<file path="src/rtl/can_busoff_pkg.sv">
// Shared types and constants for the CAN bus-off recovery sequencer.
package can_busoff_pkg;

  localparam int RUN_LEN_DEF = 11;
  localparam int OCC_MAX_DEF = 128;

  localparam logic [2:0] ST_ENC_IDLE  = 3'b000;
  localparam logic [2:0] ST_ENC_ARMED = 3'b001;
  localparam logic [2:0] ST_ENC_RUN   = 3'b010;
  localparam logic [2:0] ST_ENC_DONE  = 3'b011;
  localparam logic [2:0] ST_ENC_HOLD  = 3'b100;

  typedef enum logic [2:0] {
    ST_IDLE  = ST_ENC_IDLE,
    ST_ARMED = ST_ENC_ARMED,
    ST_RUN   = ST_ENC_RUN,
    ST_DONE  = ST_ENC_DONE,
    ST_HOLD  = ST_ENC_HOLD
  } busoff_state_t;

endpackage

</file>
<file path="src/rtl/busoff_run_det.sv">
// Counts consecutive recessive samples; run_done is a combinational pulse on the
// strobe that completes a run of RUN_LEN recessive bits.
module busoff_run_det #(
  parameter int RUN_LEN = 11
) (
  input  logic clock,
  input  logic reset,
  input  logic clear,
  input  logic smpl_en,
  input  logic rx_bit,
  output logic run_done
);

  localparam int CW = $clog2(RUN_LEN);

  logic [CW-1:0] run_cnt;
  logic          last_bit;

  assign last_bit = (run_cnt == CW'(RUN_LEN - 1));
  assign run_done = !clear && smpl_en && rx_bit && last_bit;

  always_ff @(posedge clock or posedge reset) begin
    if (reset) begin
      run_cnt <= '0;
    end else if (clear) begin
      run_cnt <= '0;
    end else if (smpl_en) begin
      if (!rx_bit || last_bit) run_cnt <= '0;
      else                     run_cnt <= run_cnt + CW'(1);
    end
  end

endmodule

</file>
<file path="src/rtl/busoff_recovery_ctrl.sv">
// Bus-off recovery sequencer: counts OCC_MAX runs of RUN_LEN recessive bits while
// bus-off, then pulses recov_done once and holds until busoff drops.
module busoff_recovery_ctrl
  import can_busoff_pkg::*;
#(
  parameter int RUN_LEN = RUN_LEN_DEF,
  parameter int OCC_MAX = OCC_MAX_DEF
) (
  input  logic       clock,
  input  logic       reset,
  input  logic       busoff,
  input  logic       auto_restart,
  input  logic       restart_req,
  input  logic       smpl_en,
  input  logic       rx_bit,
  output logic       elevrecb,
  output logic [7:0] occ_cnt,
  output logic       recov_done,
  output logic       recov_active,
  output logic [2:0] state_o
);

  busoff_state_t state_q, state_d;
  logic [7:0]    occ_q, occ_d;
  logic          run_clear;
  logic          run_done;

  // Counting only happens in RUN with busoff still asserted; an abort wins over a strobe.
  assign run_clear = (state_q != ST_RUN) || !busoff;

  busoff_run_det #(.RUN_LEN(RUN_LEN)) u_run_det (
    .clock    (clock),
    .reset    (reset),
    .clear    (run_clear),
    .smpl_en  (smpl_en),
    .rx_bit   (rx_bit),
    .run_done (run_done)
  );

  always_comb begin
    state_d = state_q;
    occ_d   = occ_q;
    unique case (state_q)
      ST_IDLE:  if (busoff) state_d = auto_restart ? ST_RUN : ST_ARMED;
      ST_ARMED: begin
        if (!busoff)          state_d = ST_IDLE;
        else if (restart_req) state_d = ST_RUN;
      end
      ST_RUN: begin
        if (!busoff) state_d = ST_IDLE;
        else if (run_done && occ_q == 8'(OCC_MAX - 1)) state_d = ST_DONE;
      end
      ST_DONE:  state_d = ST_HOLD;
      ST_HOLD:  if (!busoff) state_d = ST_IDLE;
      default:  state_d = ST_IDLE;
    endcase
    if (state_d == ST_IDLE)                      occ_d = '0;
    else if (run_done && occ_q < 8'(OCC_MAX))    occ_d = occ_q + 8'd1;
  end

  // elevrecb and recov_done are single-cycle pulses with no back-pressure; the fault
  // FSM must sample them on the cycle they are high.
  always_ff @(posedge clock or posedge reset) begin
    if (reset) begin
      state_q      <= ST_IDLE;
      occ_q        <= '0;
      elevrecb     <= 1'b0;
      recov_done   <= 1'b0;
      recov_active <= 1'b0;
    end else begin
      state_q      <= state_d;
      occ_q        <= occ_d;
      elevrecb     <= run_done;
      recov_done   <= (state_q == ST_DONE);
      recov_active <= (state_d == ST_RUN);
    end
  end

  assign occ_cnt = occ_q;
  assign state_o = state_q;

endmodule

</file>
<file path="config.mk">
export PLATFORM = ihp-sg13g2
export DESIGN_NAME = busoff_recovery_ctrl
export DESIGN_NICKNAME = d
export VERILOG_FILES = /design/src/rtl/can_busoff_pkg.sv /design/src/rtl/busoff_run_det.sv /design/src/rtl/busoff_recovery_ctrl.sv
export SDC_FILE = /design/constraint.sdc
export NUM_CORES = 1
export LEC_CHECK = 0
export ABC_AREA = 1
export BUFFER_PORTS_ARGS = -buffer_cell sg13g2_buf_2
export CORE_AREA = 20 20 83 86
export CTS_CLUSTER_SIZE = 6
export DETAILED_ROUTE_END_ITERATION = 6
export DIE_AREA = 0 0 103 106
export PLACE_DENSITY = 0.65
export SKIP_LAST_GASP = 1
export SLEW_MARGIN = 20
export SYNTH_ARGS = -nofsm -noshare
export SYNTH_HDL_FRONTEND = slang
export SYNTH_SLANG_ARGS = --single-unit
</file>
<file path="constraint.sdc">
create_clock -name clock -period 2.7 [get_ports clock]
set_clock_uncertainty 0.15 [all_clocks]
set_input_delay 0 -clock clock [delete_from_list [all_inputs] [get_ports clock]]
set_output_delay 0 -clock clock [all_outputs]
set_load 0.1 [all_outputs]
</file>
; Word-level counts from Yosys, hierarchy flattened
; Index checks and enable logic that the tools add are counted.
[op_classes]
addsub = 2
n_lt_le_gt_ge = 1
eq_ne = 8
mux = 13
reduce_logical = 14
[op_table]
columns = operator, count
row1 = 3-bit 2-to-1 mux, 6
row2 = 8-bit 2-to-1 mux, 2
row3 = 3-bit one-hot mux with 5 select lines, 1
row4 = 4-bit 2-to-1 mux, 3
row5 = 3-bit by 2-bit equality test with 1-bit output (second input constant), 3
row6 = 8-bit by 1-bit adder with 8-bit output (second input constant), 1
row7 = 8-bit by 7-bit equality test with 1-bit output (second input constant), 1
row8 = 8-bit < comparator (second input constant), 1
row9 = 3-bit logical NOT, 2
row10 = 1-bit logical AND, 5
row11 = 4-bit by 1-bit adder with 4-bit output (second input constant), 1
row12 = 4-bit equality test (second input constant), 1
row13 = 2-bit nonzero test, 2
row14 = 3-bit by 1-bit equality test with 1-bit output (second input constant), 1
row15 = 3-bit equality test (second input constant), 1
row16 = 1-bit logical NOT, 3
row17 = 3-bit by 2-bit inequality test with 1-bit output (second input constant), 1
row18 = 1-bit logical OR, 2
row19 = 2-bit 2-to-1 mux, 1
[word_totals]
ff_bits = 18
inputBits = 7
wordCells = 44

; Depth between registers and ports, before layout
; Gate-level depths: netlist of run 1.
[logic_depth]
depth_word = 12
mapped_depth = 9

; Cells and area by module
; Synthesis of run 1 repeated with hierarchy kept, for this count alone.
[unflattened]
hier_cells = 106
hier_area_um2 = 1701.9
[by_module_without_submodules]
columns = mod, n_inst, cells_each, area_each_um2
row1 = busoff_recovery_ctrl, 1, 77, 1271.9
row2 = busoff_run_det, 1, 29, 430.0

; Worst setup path after synthesis of run 1
; OpenSTA, ideal clock, no wires.
[synth_timing]
path_type = reg-to-reg
startpoint = reg state_q[1] (netlist: state_o[1])
endpoint = reg occ_q[2] (netlist: occ_cnt[2])
setup_time_ns = 0.124
t_arrival_ns = 1.235
required_ns = 2.426
slack_ns = 1.191
stages_incl_launch_ff = 9
path_buffers = 0
path_cell_list = dfrbpq_1 > inv_4 > nor2_2 > nand3_1 > nor3_2 > nand2_2 > nand3_1 > inv_2 > nor2_1
[synth_via]
elab_chain_cells = 12
word_cells_on_any_way = 23
[synth_rtl]
columns = element, line_no
row1 = from (decl), busoff_recovery_ctrl.sv:23  ; busoff_state_t state_q, state_d;
row2 = from (signal assigned), busoff_recovery_ctrl.sv:71  ; state_q <= state_d;
row3 = 3-bit by 2-bit inequality test with 1-bit output, busoff_recovery_ctrl.sv:29  ; assign run_clear = (state_q != ST_RUN) || !busoff;
row4 = 1-bit logical OR, busoff_recovery_ctrl.sv:29
row5 = 1-bit logical NOT, busoff_run_det.sv:20  ; assign run_done = !clear && smpl_en && rx_bit && last_bit;
row6 = 1-bit logical AND (3 in a row), busoff_run_det.sv:20
row7 = 1-bit logical AND, busoff_recovery_ctrl.sv:51  ; else if (run_done && occ_q == 8'(OCC_MAX - 1)) state_d = ST_DONE;
row8 = 3-bit 2-to-1 mux, busoff_recovery_ctrl.sv:51
row9 = 3-bit 2-to-1 mux, busoff_recovery_ctrl.sv:50  ; if (!busoff) state_d = ST_IDLE;
row10 = 3-bit one-hot mux with 5 select lines, busoff_recovery_ctrl.sv:43  ; unique case (state_q)
row11 = 3-bit logical NOT, busoff_recovery_ctrl.sv:57  ; if (state_d == ST_IDLE) occ_d = '0;
row12 = 8-bit 2-to-1 mux / 2-bit nonzero test (equally long branches), --
row13 = to (signal assigned), busoff_recovery_ctrl.sv:66  ; occ_q <= '0;
row14 = to (signal assigned), busoff_recovery_ctrl.sv:72  ; occ_q <= occ_d;
row15 = to (decl), busoff_recovery_ctrl.sv:24  ; logic [7:0] occ_q, occ_d;
; Several ways; a longest one is shown, not always the timed one.
; A chain may end at the register's enable or synchronous reset.

; Final worst setup path of run 1
[layout_timing]
startpoint = in busoff
endpoint = reg elevrecb
[layout_via]
elab_chain_cells = 6
[layout_rtl]
columns = element, line_no
row1 = from (decl), busoff_recovery_ctrl.sv:11  ; input logic busoff,
row2 = 1-bit logical NOT, --
row3 = 1-bit logical OR, busoff_recovery_ctrl.sv:29
row4 = 1-bit logical NOT, busoff_run_det.sv:20
row5 = 1-bit logical AND (3 in a row), busoff_run_det.sv:20
row6 = named net run_done, busoff_recovery_ctrl.sv:26  ; logic run_done;
row7 = to (signal assigned), busoff_recovery_ctrl.sv:73  ; elevrecb <= run_done;
row8 = to (decl), busoff_recovery_ctrl.sv:16  ; output logic elevrecb,
; The timed path passes the listed nets, and every way through them passes these cells.

==> results.tsv, run 1 <==
metric	value	unit
yosysMostFrequentCell	nand2_1	
synth_cell_types	22	
dr_wl_metal3	1234	um
dr.pass1.iters	4	
fin_hold_ws	0.05411	ns
max_slew.worst_pin.slew	0.2368	ns
fin_crit_sh	0.5023	
cts-htree-levels	2	
total_leakage_power	120.2	nW
avgRoutedWirePerCell	20.84	um
dpl_cell_area	1823	um^2
setup_viol	0	
pin_count	21	
cts_tree	done	
antenna_found_initial	0	
clkTransAtPathRegs	0.06	ns
wirelength	2980	um
drtAntennaViolNets	0	
synth.largest_area_cell	dfrbpq_1	
syn_to_final_growth	22.52	%
drc	0	
final_area	1994	um^2
avgSynthCellArea	15.21	um^2
crit_path_end_kind	register	
clk_latency	0.19	ns
maxCapViolations	0	
arrival	1.28	ns
fin_crit	1.356	ns
io_buffers	20	
rows	16	
holdCritPathClass	input port to register	
grt_usage	0.04181	
grt_start_max_net_pins	9	
worst_r2r_path_depth	5	
synth.area.top_cells	dfrbpq_1, nand2_1, nor2_1	
clock-sinks	18	
setup_ws	1.344	ns
metal4_length	78	um
finalHoldViolations	0	
status	completed	
final_nets	150	
drtIter0Drc	27	
worst_ir_drop_vdd	3.681	mV
core_region_area	3774	um^2
grt_pass1_wl	4730	um
drv_fanout	0	
power.total	750.5	uW
p_per_area	376.4	nW/um^2
wl_metal2	1667	um
synth-seq-area-share	0.5418	
drv_slew	0	
start_kind	input port	
initial_core_util	0.4313	
hpwlAfterDp	2251	um
insertedDiodeCount	0	
ys_ff_latch	18	
tns	0	ns
drive_gt1_frac	0.2308	
die_h	106	um
gp_congestion	0.4731	
max_freq	737.4	MHz
cts_buffers	5	
cts_setup_buffers	0	
yosysTopAreaCellShare	0.5418	
num_vias	773	
cts_root_buffer	buf_2	
criticalPathCategory	input port to register	
yosysWarnings	1	
critPathMaxFanout	4	
worst_ep_required_time	2.62	ns
pre_cts_slack	1.355	ns
relSlewSlack	0.9056	
grt.overflow.total	0	
final_util	0.5284	
synth.cell_area	1628	um^2
stdcell_count	143	
cts.path.max_buffers	2	
whs_path_depth	6	
synth_flop_cell	dfrbpq_1	
fp.dieArea	10920	um^2
synth_nets	114	
grt_pass1_vias	772	
syn-instance-count	107	
die-width	103	um
dp.cells	129	
rsz0062_at_grt	false	
yosys-top-cells-count	nand2_1, dfrbpq_1, nor2_1	
taps	0	
via_per_inst	5.406	
[sequential cells by signal (all words and copies together), names as in the netlist]
register and flops:
recov_active 1, elevrecb 1, occ_cnt 8, state_o 3, u_run_det.run_cnt 4, recov_done 1
[what timing repair did]
item                                   CTS  global route
resized for setup                        0             0
endpoints found under the hold margin   14             0
hold buffers                             7             0
[critical path: stages]
cell and delay [ns]:
dlygate4sd3_1 0.36, buf_2 0.10, inv_2 0.04, nor2_2 0.07, nand3_1 0.16, nor2_1 0.15
dlygate4sd3_1 0.41
[logic make-up (layout without fill, tap and decap cells)]
group / count (synthesis) / count (layout) / share of synthesized area
AND/OR/NAND/NOR: 64 / 64 / 0.3300
flip-flops: 18 / 18 / 0.5418
buffers and inverters: 14 / 50 / 0.05240
AO/OA/AOI/OAI: 7 / 7 / 0.04011
XOR/XNOR: 4 / 4 / 0.03568
[placed cells by master, fill, tap and decap left out, drive strengths merged, types with 5 or more instances in the layout]
| cell type | n |
|---|---|
| dlygate4sd3 | 7 |
| nor2b | 5 |
| nand2 | 23 |
| inv | 16 |
| dfrbpq | 18 |
| buf | 27 |
| nor3 | 6 |
| nor2 | 17 |
| nand3 | 6 |
[final timing paths]
check,end,slack [ns],startpoint
worst max-delay path,elevrecb,1.34,busoff
min in group asynchronous,u_run_det.run_cnt[1],0.33,reset
worst min-delay path,state_o[0],0.05,auto_restart
worst max register to register,elevrecb,1.35,state_o[1]
max in group asynchronous,occ_cnt[5],1.75,reset
worst min register to register,u_run_det.run_cnt[1],0.18,u_run_det.run_cnt[1]
[layer usage]
| layer | vias to the layer above | track usage | part of all wire |
|---|---|---|---|
| Metal2 | 337 | 0.1168 | 0.56 |
| Metal3 | 16 | 0.05859 | 0.41 |
| Metal5 | - | 0 | 0 |
| Metal4 | 0 | 0.0009195 | 0.026 |
| Metal1 | 420 | - | - |
[final cells by class]
class / count / area (um^2)
fill: 223 / 1780
multi-input combinational: 75 / 660.4
timing repair buffer: 29 / 310.3
sequential: 18 / 881.8
clock inverter: 2 / 10.89
clock buffer: 5 / 45.36
inverter: 14 / 85.28
[power by group]
group | internal, mW | switching (mW)
Clock | 0.0390 | 0.0595
Sequential | 0.400 | 0.0213
Combinational | 0.0638 | 0.167
Total | 0.503 | 0.248
(Power assumes the default switching activity.)
==> run 2: changes to the inputs <==
Settings changed: ABC_AREA 1 to 0, PLACE_DENSITY 0.65 to 0.68.
Clock period 2.7 ns to 1.3 ns, I/O delays scaled along.
==> results.tsv, run 2 <==
metric	value	unit	change
status	completed		
dr.pass1.iters	4		unchanged
die-width	103	um	unchanged
grt_start_max_net_pins	9		unchanged
synth_comb_area_leader	simple AND/OR/NAND/NOR gates		
drc	0		unchanged
synthMuxAreaShare	0.03093		+0.03093
seqPwrFrac	0.680		+0.119
tns	0	ns	unchanged
ys_ff_latch	18		unchanged
synth.area.top_cells	dfrbpq_1, o21ai_1, a21oi_1		
rows	16		unchanged
taps	0		unchanged
finalHoldViolations	0		unchanged
wl_metal2	1879	um	+13%
yosysWarnings	1		unchanged
cts_buffers	5		unchanged
maxCapViolations	0		unchanged
grt_pass1_wl	5479	um	+16%
initial_core_util	0.4663		+0.03510
n_fill_cell	207		-7.2%
wirelength	3478	um	+17%
drv_fanout	0		unchanged
via_per_inst	5.981		+11%
synth_flop_cell	dfrbpq_1		
start_kind	input port		
insertedDiodeCount	0		unchanged
synth_cell_types	25		+14%
synthSimpleGateAreaFrac	0.3000		-0.02997
syn_to_final_growth	27.22	%	
hpwlAfterDp	2533	um	+13%
drtIter0Drc	48		+78%
power.share.switching	0.2070		-0.1233
core_region_area	3774	um^2	unchanged
gp_congestion	0.5063		+7.0%
final_nets	162		+8.0%
synth-seq-area-share	0.5011		-0.04074
relSlewSlack	0.8759		-0.02966
clock-sinks	18		unchanged
p_switching	237.2	uW	-4.3%
clkTransAtPathRegs	0.07	ns	about the same
yosysTopAreaCellShare	0.5011		-0.04074
cts_tree	done		
synth.cell_area	1760	um^2	+8.1%
pre_cts_slack	0.07022	ns	-1.285 ns
fin_crit_sh	0.9936		
total_leakage_power	106.4	nW	-11%
drive_gt1_frac	0.2885		+0.05769
fin_crit	1.292	ns	
yosysMostFrequentCell	dfrbpq_1		
criticalPathCategory	input port to register		
syn-instance-count	110		+2.8%
layout_commonest_cell	buf_2		
drtAntennaViolNets	0		unchanged
setup_viol	0		unchanged
internal_power	908.8	uW	+81%
cts-htree-levels	2		unchanged
worst_ir_drop_vdd	4.130	mV	+12%
dr_wl_metal3	1512	um	+23%
p_per_area	511.9	nW/um^2	+36%
power.total	1.146	mW	+53%
yosys-top-cells-count	dfrbpq_1, o21ai_1, nand2_1		
holdCritPathClass	input port to register		
grt.overflow.total	0		unchanged
metal4_length	86	um	+10%
die_h	106	um	unchanged
cts_root_buffer	buf_2		
arrival	1.23	ns	-0.05 ns
combPwrFrac	0.133		-0.175
clk_latency	0.20	ns	about the same
largest_reg_flops	8		unchanged
grt_usage	0.04633		+0.004528
synth_xor_area_frac	0		-0.03568
routed.top_layer	Metal4		
max_freq	774.2	MHz	
synth_nets	117		+2.6%
cts.path.max_buffers	2		unchanged
pin_count	21		unchanged
critPathMaxFanout	4		unchanged
synth.largest_area_cell	dfrbpq_1		
max_slew.worst_pin.slew	0.3112	ns	+0.07438 ns
final_cell_mix	buf_2, o21ai_1, inv_1, nand2_1, buf_1		
worst_ep_required_time	1.24	ns	-1.38 ns
avgSynthCellArea	16.00	um^2	+5.2%
avgRoutedWirePerCell	22.29	um	+7.0%
setup_ws	0.008350	ns	-1.336 ns
final_util	0.5933		+0.06490
drv_slew	0		unchanged
antenna_found_initial	0		unchanged
grt_pass1_vias	944		+22%
io_buffers	20		unchanged
crit_path_end_kind	register		
num_vias	933		+21%
synth_compound_area_frac	0.1278		+0.08765
fp.dieArea	10920	um^2	unchanged
clkPwrFrac	0.187		+0.056
[run 2: worst max-delay path, stage by stage]
cell           delay [ns]
dlygate4sd3_1        0.34
buf_2                0.09
nand3b_1             0.18
buf_1                0.12
or3_2                0.19
nor3_2               0.12
mux2_1               0.18
[run 2: cells by family (layout without fill, tap and decap cells)]
logic type | count (synthesis) | in the layout
AOI/OAI and AO/OA | 24 | 24
buffers and inverters | 11 | 57
DFF | 18 | 18
muxes | 3 | 3
and+or+nand+nor | 54 | 54
[run 2: area by class of cell]
cell class / count / area [um^2] / share of cell area
multi-input combinational: 81 / 829.2 / 0.3703
timing repair buffer: 39 / 391.9 / 0.1750
sequential: 18 / 898.1 / 0.4011
inverter: 10 / 56.25 / 0.02512
clock buffer: 6 / 52.62 / 0.02350
clock inverter: 2 / 10.89 / 0.004862
[run 2: repair_timing]
action / 4_1_cts / 5_1_grt
hold buffers: 8 / 0
setup buffers: 0 / 6
resized for setup: 0 / 6
endpoints found under the setup margin: 0 / 7
hold endpoints to repair: 11 / 0
[run 2: through the flow]
| stage | cell area (um^2) | hold slack (ns) | cells |
|---|---|---|---|
| after floorplan | 1787 | -0.04775 | 110 |
| after global placement | 2007 | 0.04221 | 136 |
| after detailed placement | 2007 | 0.04659 | 136 |
| after CTS | 2201 | 0.1667 | 152 |
| after global routing | 2239 | 0.05698 | 156 |
| final | 2239 | 0.04167 | 156 |
[run 2: worst paths after layout]
| kind | startpoint | end | slack [ns] | cells after the start |
|---|---|---|---|---|
| worst max-delay path | smpl_en | occ_cnt[5] | 0.008 | 7 |
| worst min-delay path | rx_bit | u_run_det.run_cnt[1] | 0.04 | 3 |
| worst min register to register | occ_cnt[2] | occ_cnt[2] | 0.17 | 2 |
| max in group asynchronous | reset | recov_done | 0.40 | 4 |
| min in group asynchronous | reset | state_o[0] | 0.31 | 3 |
| worst max register to register | u_run_det.run_cnt[0] | occ_cnt[5] | 0.03 | 5 |
[run 2: routing by layer]
metal | vias to the layer above | GRT usage
Metal3 | 24 | 0.07340
Metal1 | 481 | -
Metal5 | - | 0
Metal2 | 428 | 0.1186
Metal4 | 0 | 0
[run 2: power by group through the flow]
stage	clock network [mW]	logic, mW	registers [mW]
after floorplan	0	0.0470	0.846
after global placement	0	0.135	0.791
after detailed placement	0	0.135	0.793
after CTS	0.223	0.152	0.779
after global routing	0.249	0.161	0.779
final	0.214	0.152	0.780
